**src/rtl/digital_modulator.sv**
```systemverilog
// Bit-rate baseband source plus ASK/FSK/PSK/baseband selector over externally supplied carriers.
// Optional build macro MOD_PN_GEN_EN replaces data_in with an internal x^7+x^6+1 PN generator.
module digital_modulator #(
  parameter int unsigned BIT_DIV = 50000
) (
  input  logic       clk,
  input  logic       reset_n,
  input  logic       en,
  input  logic [1:0] mod_sel,
  input  logic [9:0] carrier_a,
  input  logic [9:0] carrier_b,
  input  logic [9:0] carrier_c,
  input  logic       data_in,
  output logic [9:0] mod_out,
  output logic       bit_out,
  output logic       bit_tick
);

  localparam int unsigned CNT_W = 20;
  localparam int unsigned SMP_W = 10;
  localparam logic [CNT_W-1:0] CNT_LAST = CNT_W'(BIT_DIV - 1);
  localparam logic [SMP_W-1:0] SMP_MID  = SMP_W'(512);
  localparam logic [SMP_W-1:0] SMP_FULL = SMP_W'(1023);
  localparam logic [SMP_W-1:0] SMP_ZERO = SMP_W'(0);

  typedef enum logic [1:0] {
    MODE_ASK = 2'b00,
    MODE_FSK = 2'b01,
    MODE_PSK = 2'b10,
    MODE_BB  = 2'b11
  } mode_e;

  logic [CNT_W-1:0] cnt;
  mode_e            mode_q;
  logic             boundary_c;
  logic             next_bit_c;
  logic [SMP_W-1:0] sample_c;

  assign boundary_c = en && (cnt == CNT_LAST);

`ifdef MOD_PN_GEN_EN
  localparam logic BIT_RST = 1'b1;
  localparam int unsigned LFSR_W = 7;

  logic [LFSR_W-1:0] lfsr;
  logic [LFSR_W-1:0] lfsr_next_c;
  logic              unused_data_in;

  assign unused_data_in = data_in;
  assign lfsr_next_c    = {lfsr[5:0], lfsr[6] ^ lfsr[5]};
  assign next_bit_c     = lfsr_next_c[6];

  // PN register advances once per bit boundary; seed is all ones
  always_ff @(posedge clk or negedge reset_n) begin
    if (!reset_n) begin
      lfsr <= {LFSR_W{1'b1}};
    end else if (boundary_c) begin
      lfsr <= lfsr_next_c;
    end
  end
`else
  localparam logic BIT_RST = 1'b0;

  assign next_bit_c = data_in;
`endif

  // Pure selection between carriers and constants; idle level while disabled
  always_comb begin
    sample_c = SMP_MID;
    if (en) begin
      unique case (mode_q)
        MODE_ASK: sample_c = bit_out ? carrier_b : SMP_MID;
        MODE_FSK: sample_c = bit_out ? carrier_b : carrier_a;
        MODE_PSK: sample_c = bit_out ? carrier_b : carrier_c;
        MODE_BB:  sample_c = bit_out ? SMP_FULL  : SMP_ZERO;
        default:  sample_c = SMP_MID;
      endcase
    end
  end

  // Bit timing, boundary-latched bit/mode, registered sample output
  always_ff @(posedge clk or negedge reset_n) begin
    if (!reset_n) begin
      cnt      <= '0;
      bit_tick <= 1'b0;
      bit_out  <= BIT_RST;
      mode_q   <= MODE_ASK;
      mod_out  <= SMP_MID;
    end else begin
      bit_tick <= boundary_c;
      mod_out  <= sample_c;
      if (en) begin
        cnt <= boundary_c ? '0 : cnt + CNT_W'(1);
      end
      if (boundary_c) begin
        bit_out <= next_bit_c;
        mode_q  <= mode_e'(mod_sel);
      end
    end
  end

endmodule

```
**config.mk**
```make
export PLATFORM = asap7
export DESIGN_NAME = digital_modulator
export DESIGN_NICKNAME = d
export VERILOG_FILES = /design/src/rtl/digital_modulator.sv
export SDC_FILE = /design/constraint.sdc
export NUM_CORES = 1
export LEC_CHECK = 0
export BUFFER_PORTS_ARGS = -buffer_cell BUFx2_ASAP7_75t_R
export CAP_MARGIN = 30
export CORE_MARGIN = 1
export CORE_UTILIZATION = 45
export CORNER = WC
export CTS_CLUSTER_SIZE = 12
export DETAILED_ROUTE_END_ITERATION = 16
export HOLD_SLACK_MARGIN = 15.0
export PLACE_DENSITY = 0.76
export SYNTH_ARGS = -nofsm -noshare
export SYNTH_HDL_FRONTEND = slang
export SYNTH_SLANG_ARGS = --single-unit
```
**constraint.sdc**
```tcl
# times in ps, capacitances in fF
create_clock -name clk -period 410 [get_ports clk]
set_input_delay 20.5 -clock clk [delete_from_list [all_inputs] [get_ports clk]]
set_output_delay 20.5 -clock clk [all_outputs]
set_load 3 [all_outputs]
```
==> impl_metrics.csv, run 1 <==
group,metric,value,unit
finish,syn_to_final_growth,38.5,%
setup_path,critPathBufInv,0,
placement,place_congestion,0.547,
setup_path,slowest_delay,103,ps
setup_path,r2r_end,"cnt[17]",
drt,wire_per_inst,1.63,µm
finish,finalNonFillerCells,360,
finish,multi_input_area,11.8,µm²
finish,final_core_util,64.2,%
finish,fin_nets,339,
drt,viasPerCell,6.02,
status,violations,"negative setup slack",
yosys,syn-cell-area,26.9,µm²
sta,finalCritPeriodShare,101,%
yosys,yosysSeqAreaShare,48.0,%
sta,skew,10.1,ps
clock_tree,path_clk_slew,55,ps
floorplan,core_area,58.0,µm²
status,status,"finished with violations",
setup_path,crit_path_cell_trace,"OR2x2 > OR5x1 > OR5x1 > XOR2x2",
clock_tree,cts_root_buf,"BUFx2",
drt,wl_m3,289,µm
finish,fill_cells,293,
floorplan,die_area,94.6,µm²
finish,seqCellArea,12.9,µm²
drt,drt_pass1_iterations,3,
clock_tree,clk_latency,80,ps
floorplan,dieHeight,9.73,µm
clock_tree,clock_sinks,34,
setup_path,cp_top_family,"simple AND/OR/NAND/NOR gates",
setup_path,crit_fanout,8,
sta,worst-slew-pin-transition,121,ps
flow_run,drv_cap,0,
drt,top_layer,"M5",
yosys,synth_cell_types,27,
yosys,syn_inst,175,
power,ir_drop,1780,µV
finish,final_common_cell,"BUFx2",
placement,dp_hpwl,414,µm
setup_path,cp.required,459,ps
grt,grt_use_total,7.70,%
drt,wl_m2,195,µm
setup_path,worstReg2RegStart,"cnt[0]",
yosys,ys_ff_latch,34,
setup_path,setup.worst_path.class,"reg -> reg",
clock_tree,cts_tree,"built",
finish,mostFrequentLayoutCells,"BUFx2 (107), DFFASRHQNx1 (34), TIEHIx1 (34)",
yosys,synth_warnings,1,
sta,final-hold-violation-count,0,
clock_tree,clockBufferDepth,2,
sta,fmax,2410,MHz
placement,portBuffers,47,
sta,maxSlewViolCount,0,
drt,final_antenna_net_count,0,
sta,rsz0062_at_grt,"true",
setup_path,worst_path_most_repeated_cell,"OR5x1",
setup_path,reg2reg_slack,-5,ps
drt,wl,586,µm
drt,first_iter_violations,35,
finish,drive_above_1_share,48.7,%
floorplan,rows,28,
clock_tree,cts_buffers,5,
yosys,yosysTopAreaCellShare,48.0,%
grt,grt_pass1_wl,937,µm
floorplan,start_util,46.3,%
floorplan,io_pins,48,
yosys,synth_area_per_cell,0.153,µm²
drt,remaining_drc_errors,0,
min_path,hold_path.class,"in -> async",
floorplan,die_w,9.73,µm
grt,grt_max_degree,18,
grt,overflow,0,
power,power_leakage,355,nW
sta,setup_ws,-5.27,ps
drt,dr_wl_m4,49,µm
sta,setup_viol,2,
sta,relSlewSlack,62.2,%
setup_path,rr_worst_depth,4,
setup_path,end_kind,"flop",
setup_path,start_kind,"flop",
drt,vias,2168,
setup_path,timing.critical_path.arrival,465,ps
sta,fin_crit,415,ps
power,power.density,5770,nW/µm²
clock_tree,h-tree-depth,2,
placement,dp.cells,315,
grt,grt_pass1_vias,2016,
yosys,yosys.area.top_type,"DFFASRHQNx1",
setup_path,crit_path_top_delay_cell,"OR5x1",
finish,n_antenna_cell,0,
yosys,synthTopCellsByArea,"DFFASRHQNx1 (48%), AO221x1 (5.4%), INVx1 (4.4%), XOR2x2 (4.2%), OA211x2 (3.9%)",
==> final cells by class <==
cell class	instances	share of cell area (%)
inverter	27	3.17
clock inverter	2	0.392
sequential	34	34.6
tie	34	4.00
tap	56	4.39
multi-input combinational	98	31.7
timing repair buffer	103	20.2
clock buffer	6	1.45
==> state kept, by name (all words and copies together) (netlist names) <==
| register | cells |
|---|---|
| cnt | 20 |
| mod_out | 10 |
| mode_q | 2 |
| bit_out | 1 |
| bit_tick | 1 |
==> layer usage <==
layer	vias up	GRT usage (%)
M1	839	-
M2	1158	15.4
M3	128	15.2
M4	43	2.57
M5	0	4.62
M6	0	0
M7	-	0
==> worst max-delay path by stage <==
stage           start      end  slack [ps]  cells past startpoint
3_5_place_dp   cnt[0]   cnt[9]           5                      5
2_1_floorplan  cnt[0]  cnt[11]         -18                      5
4_1_cts        cnt[0]  cnt[17]          -7                      4
5_1_grt        cnt[0]  cnt[17]         -13                      4
3_3_place_gp   cnt[1]   cnt[9]          11                      5
6_report       cnt[0]  cnt[17]          -5                      4
==> logic make-up (layout without fill, tap and decap cells) <==
family | after synthesis | in the layout | synth area share (%)
AO/OA/AOI/OAI | 32 | 32 | 16.2
XOR/XNOR | 12 | 12 | 7.17
buffers and inverters | 42 | 138 | 8.52
flip-flops | 34 | 34 | 48.0
other | 1 | 34 | 0.163
AND/OR/NAND/NOR | 54 | 54 | 19.9
==> synthesized netlist by cell type (all sizes together) <==
cell / count
OR5: 6
AO21: 4
NOR3: 1
TIEHI: 1
AO32: 1
AOI21: 2
AND5: 2
OA211: 9
OR4: 8
OR2: 4
NOR2: 8
BUF: 15
XNOR2: 5
XOR2: 7
AO31: 4
OA21: 1
INV: 27
AND2: 5
NAND3: 1
OR3: 7
OAI21: 1
DFFASRHQN: 34
AND4: 8
AND3: 4
AO221: 10
==> power breakdown <==
| group | internal, W | switching, W |
|---|---|---|
| clock | 0.0000178 | 0.0000264 |
| combinational | 0.0000443 | 0.0000417 |
| sequential | 0.0000765 | 0.00000759 |
| total | 0.000139 | 0.0000757 |
==> through the flow <==
stage               TNS [ps]  setup slack, ps  area, µm²  total power, W  hold slack [ps]
CTS                    -18.2            -6.68       36.5        0.000212             16.1
global placement           0             11.2       33.6        0.000163             43.4
global route           -40.8            -13.1       37.2        0.000223             15.9
detailed placement         0             5.04       33.6        0.000164             43.6
finish                 -8.11            -5.27       37.2        0.000215             18.4
floorplan              -54.8            -17.9       28.3        0.000142            -22.3
==> repair_timing <==
item	4_1_cts	5_1_grt
hold buffers	29	6
setup endpoints to repair	5	11
gates resized for setup	0	2
pin swaps	6	7
endpoints found under the hold margin	31	5
setup buffers	1	1
==> tightest hold or removal path, delay by kind of cell <==
family | cells | cell delay [ps]
buffers and inverters | 4 | 131
Power figures use the tool's default switching activity.
==> inputs of run 2 (changes only) <==
Settings changed: PLACE_DENSITY 0.76 to 0.73.
Clock period 410 ps to 490 ps, I/O delays scaled along.
==> run 2 against run 1 <==
The run now ends clean. Power is 18% lower. First-iteration DRC count is 14% lower. Setup slack better by 41 ps. Sequential power is 12% lower. Via count is 2.9% lower. Critical path depth stayed put. Non-clock buffer count is 20 lower. Maximum frequency is 8.5% lower. Core utilization is 2.6 points lower. Global-route usage is 0.77 points lower. Critical endpoint is now cnt[12]. Largest power group is now sequential cells. Highest routed layer unchanged.
==> impl_metrics.csv, run 2 (synthesis results as in run 1) <==
group,metric,value,unit
power,power.density,4910,nW/µm²
setup_path,setup.worst_path.class,"reg -> reg",
finish,syn_to_final_growth,32.9,%
sta,worst-slew-pin-transition,218,ps
setup_path,worst_path_most_repeated_cell,"OR5x1",
finish,max_flop_register,"cnt",
drt,first_iter_violations,30,
grt,m4_usage,2.74,%
sta,maxSlewViolCount,0,
power,p_seq_share,42.5,%
clock_tree,h-tree-depth,2,
power,switching_share,33.4,%
clock_tree,path_clk_slew,47,ps
status,status,"finished, final reports clean",
finish,n_antenna_cell,0,
sta,finalCritPeriodShare,92.6,%
setup_path,end_kind,"flop",
grt,overflow,0,
power,comb_power_share,33.7,%
power,power_leakage,334,nW
floorplan,rows,28,
placement,place_congestion,0.540,
drt,remaining_drc_errors,0,
power,p_int,0.000117,W
drt,drt_pass1_iterations,4,
grt,grt_pass1_wl,846,µm
setup_path,cp.required,537,ps
sta,fin_crit,454,ps
finish,fin_nets,319,
finish,finalNonFillerCells,340,
floorplan,die_w,9.73,µm
setup_path,start_kind,"flop",
setup_path,slowest_delay,121,ps
finish,largest_register_ffs,20,
drt,dr_wl_m4,49,µm
power,ir_drop,1610,µV
clock_tree,cts_root_buf,"BUFx2",
grt,grt_use_total,6.93,%
clock_tree,clock_sinks,34,
drt,final_antenna_net_count,0,
grt,use_m2,13.8,%
sta,relSlewSlack,32.0,%
power,pwr-share-clk,23.8,%
floorplan,core_area,58.0,µm²
setup_path,crit_path_cell_trace,"OR2x2 > OR5x1 > OR5x1 > XOR2x2",
floorplan,die_area,94.6,µm²
sta,setup-tns-final,0,ps
sta,skew,7.35,ps
sta,fmax,2200,MHz
finish,final_common_cell,"BUFx2",
floorplan,dieHeight,9.73,µm
floorplan,io_pins,48,
clock_tree,cts_buffers,5,
finish,drive_above_1_share,44.7,%
drt,wl,533,µm
grt,use_m3,13.2,%
min_path,hold_path.class,"in -> reg",
drt,vias,2105,
sta,setup_viol,0,
placement,dp_hpwl,397,µm
clock_tree,cts_tree,"built",
grt,grt_pass1_vias,1916,
placement,dp.cells,302,
grt,grt_busiest_layer,"M2",
power,power.net_switching,0.0000586,W
grt,grt_max_degree,34,
setup_path,crit_path_top_delay_cell,"OR5x1",
placement,portBuffers,47,
finish,mostFrequentLayoutCells,"BUFx2 (89), DFFASRHQNx1 (34), TIEHIx1 (34)",
floorplan,start_util,46.3,%
drt,wl_m3,257,µm
sta,final-hold-violation-count,0,
drt,wire_per_inst,1.57,µm
clock_tree,clk_latency,75,ps
drt,viasPerCell,6.19,
setup_path,timing.critical_path.arrival,501,ps
setup_path,crit_fanout,13,
flow_run,drv_cap,0,
clock_tree,clockBufferDepth,2,
drt,wl_m2,179,µm
finish,largestRegisters,"cnt x20, mod_out x10, mode_q x2",
sta,rsz0062_at_grt,"false",
==> run 2: layout make-up <==
type	count	area (µm²)
sequential	34	12.9
clock buffer	8	0.816
multi-input combinational	98	11.6
timing repair buffer	83	6.05
tie	34	1.49
fill	314	22.3
tap	56	1.63
inverter	27	1.18
==> run 2: per-layer routing <==
| metal | vias to the layer above | share of wire [%] |
|---|---|---|
| M7 | - | 0 |
| M6 | 0 | 0 |
| M4 | 48 | 9.2 |
| M5 | 0 | 8.6 |
| M2 | 1123 | 34 |
| M3 | 135 | 48 |
| M1 | 799 | - |
==> run 2: timing repair <==
item                                   CTS  global route
setup buffers                            0             0
gates resized for setup                  0             0
hold buffers                            25             5
endpoints found under the hold margin   47             5
==> run 2: per-stage QoR <==
stage	hold slack, ps	setup WS [ps]	instance area [µm²]	util [%]	power, W
CTS	15.3	34.9	35.3	60.9	0.000175
global placement	76.4	51.6	32.7	56.4	0.000131
global route	18.9	29.4	35.7	61.6	0.000181
floorplan	-18.3	62.1	28.3	-	0.000119
detailed placement	77.3	42.9	32.7	56.4	0.000131
finish	24.9	36.1	35.7	61.6	0.000175
==> run 2: critical path, delay by kind of cell, from the launching register on <==
family	cells	cell delay, ps
XOR/XNOR	1	53
flip-flops	1	117
AND/OR/NAND/NOR	3	255
==> run 2: path summary, 6_finish.rpt <==
kind                       startpoint         end  slack [ps]  cells past startpoint
setup / recovery               cnt[5]     cnt[12]          36                      4
hold / removal                     en      cnt[1]          25                      4
setup reg to reg               cnt[5]     cnt[12]          36                      4
hold reg to reg             mode_q[1]   mode_q[1]         100                      1
max in group asynchronous     reset_n      cnt[9]         333                      6
min in group asynchronous     reset_n  mod_out[9]          35                      6
==> run 2: power groups by stage <==
stage               logic [W]  registers, W  clock network [W]
global route        0.0000617     0.0000752          0.0000443
global placement    0.0000550     0.0000758                  0
detailed placement  0.0000555     0.0000759                  0
CTS                 0.0000585     0.0000744          0.0000423
floorplan           0.0000434     0.0000753                  0
finish              0.0000592     0.0000745          0.0000418
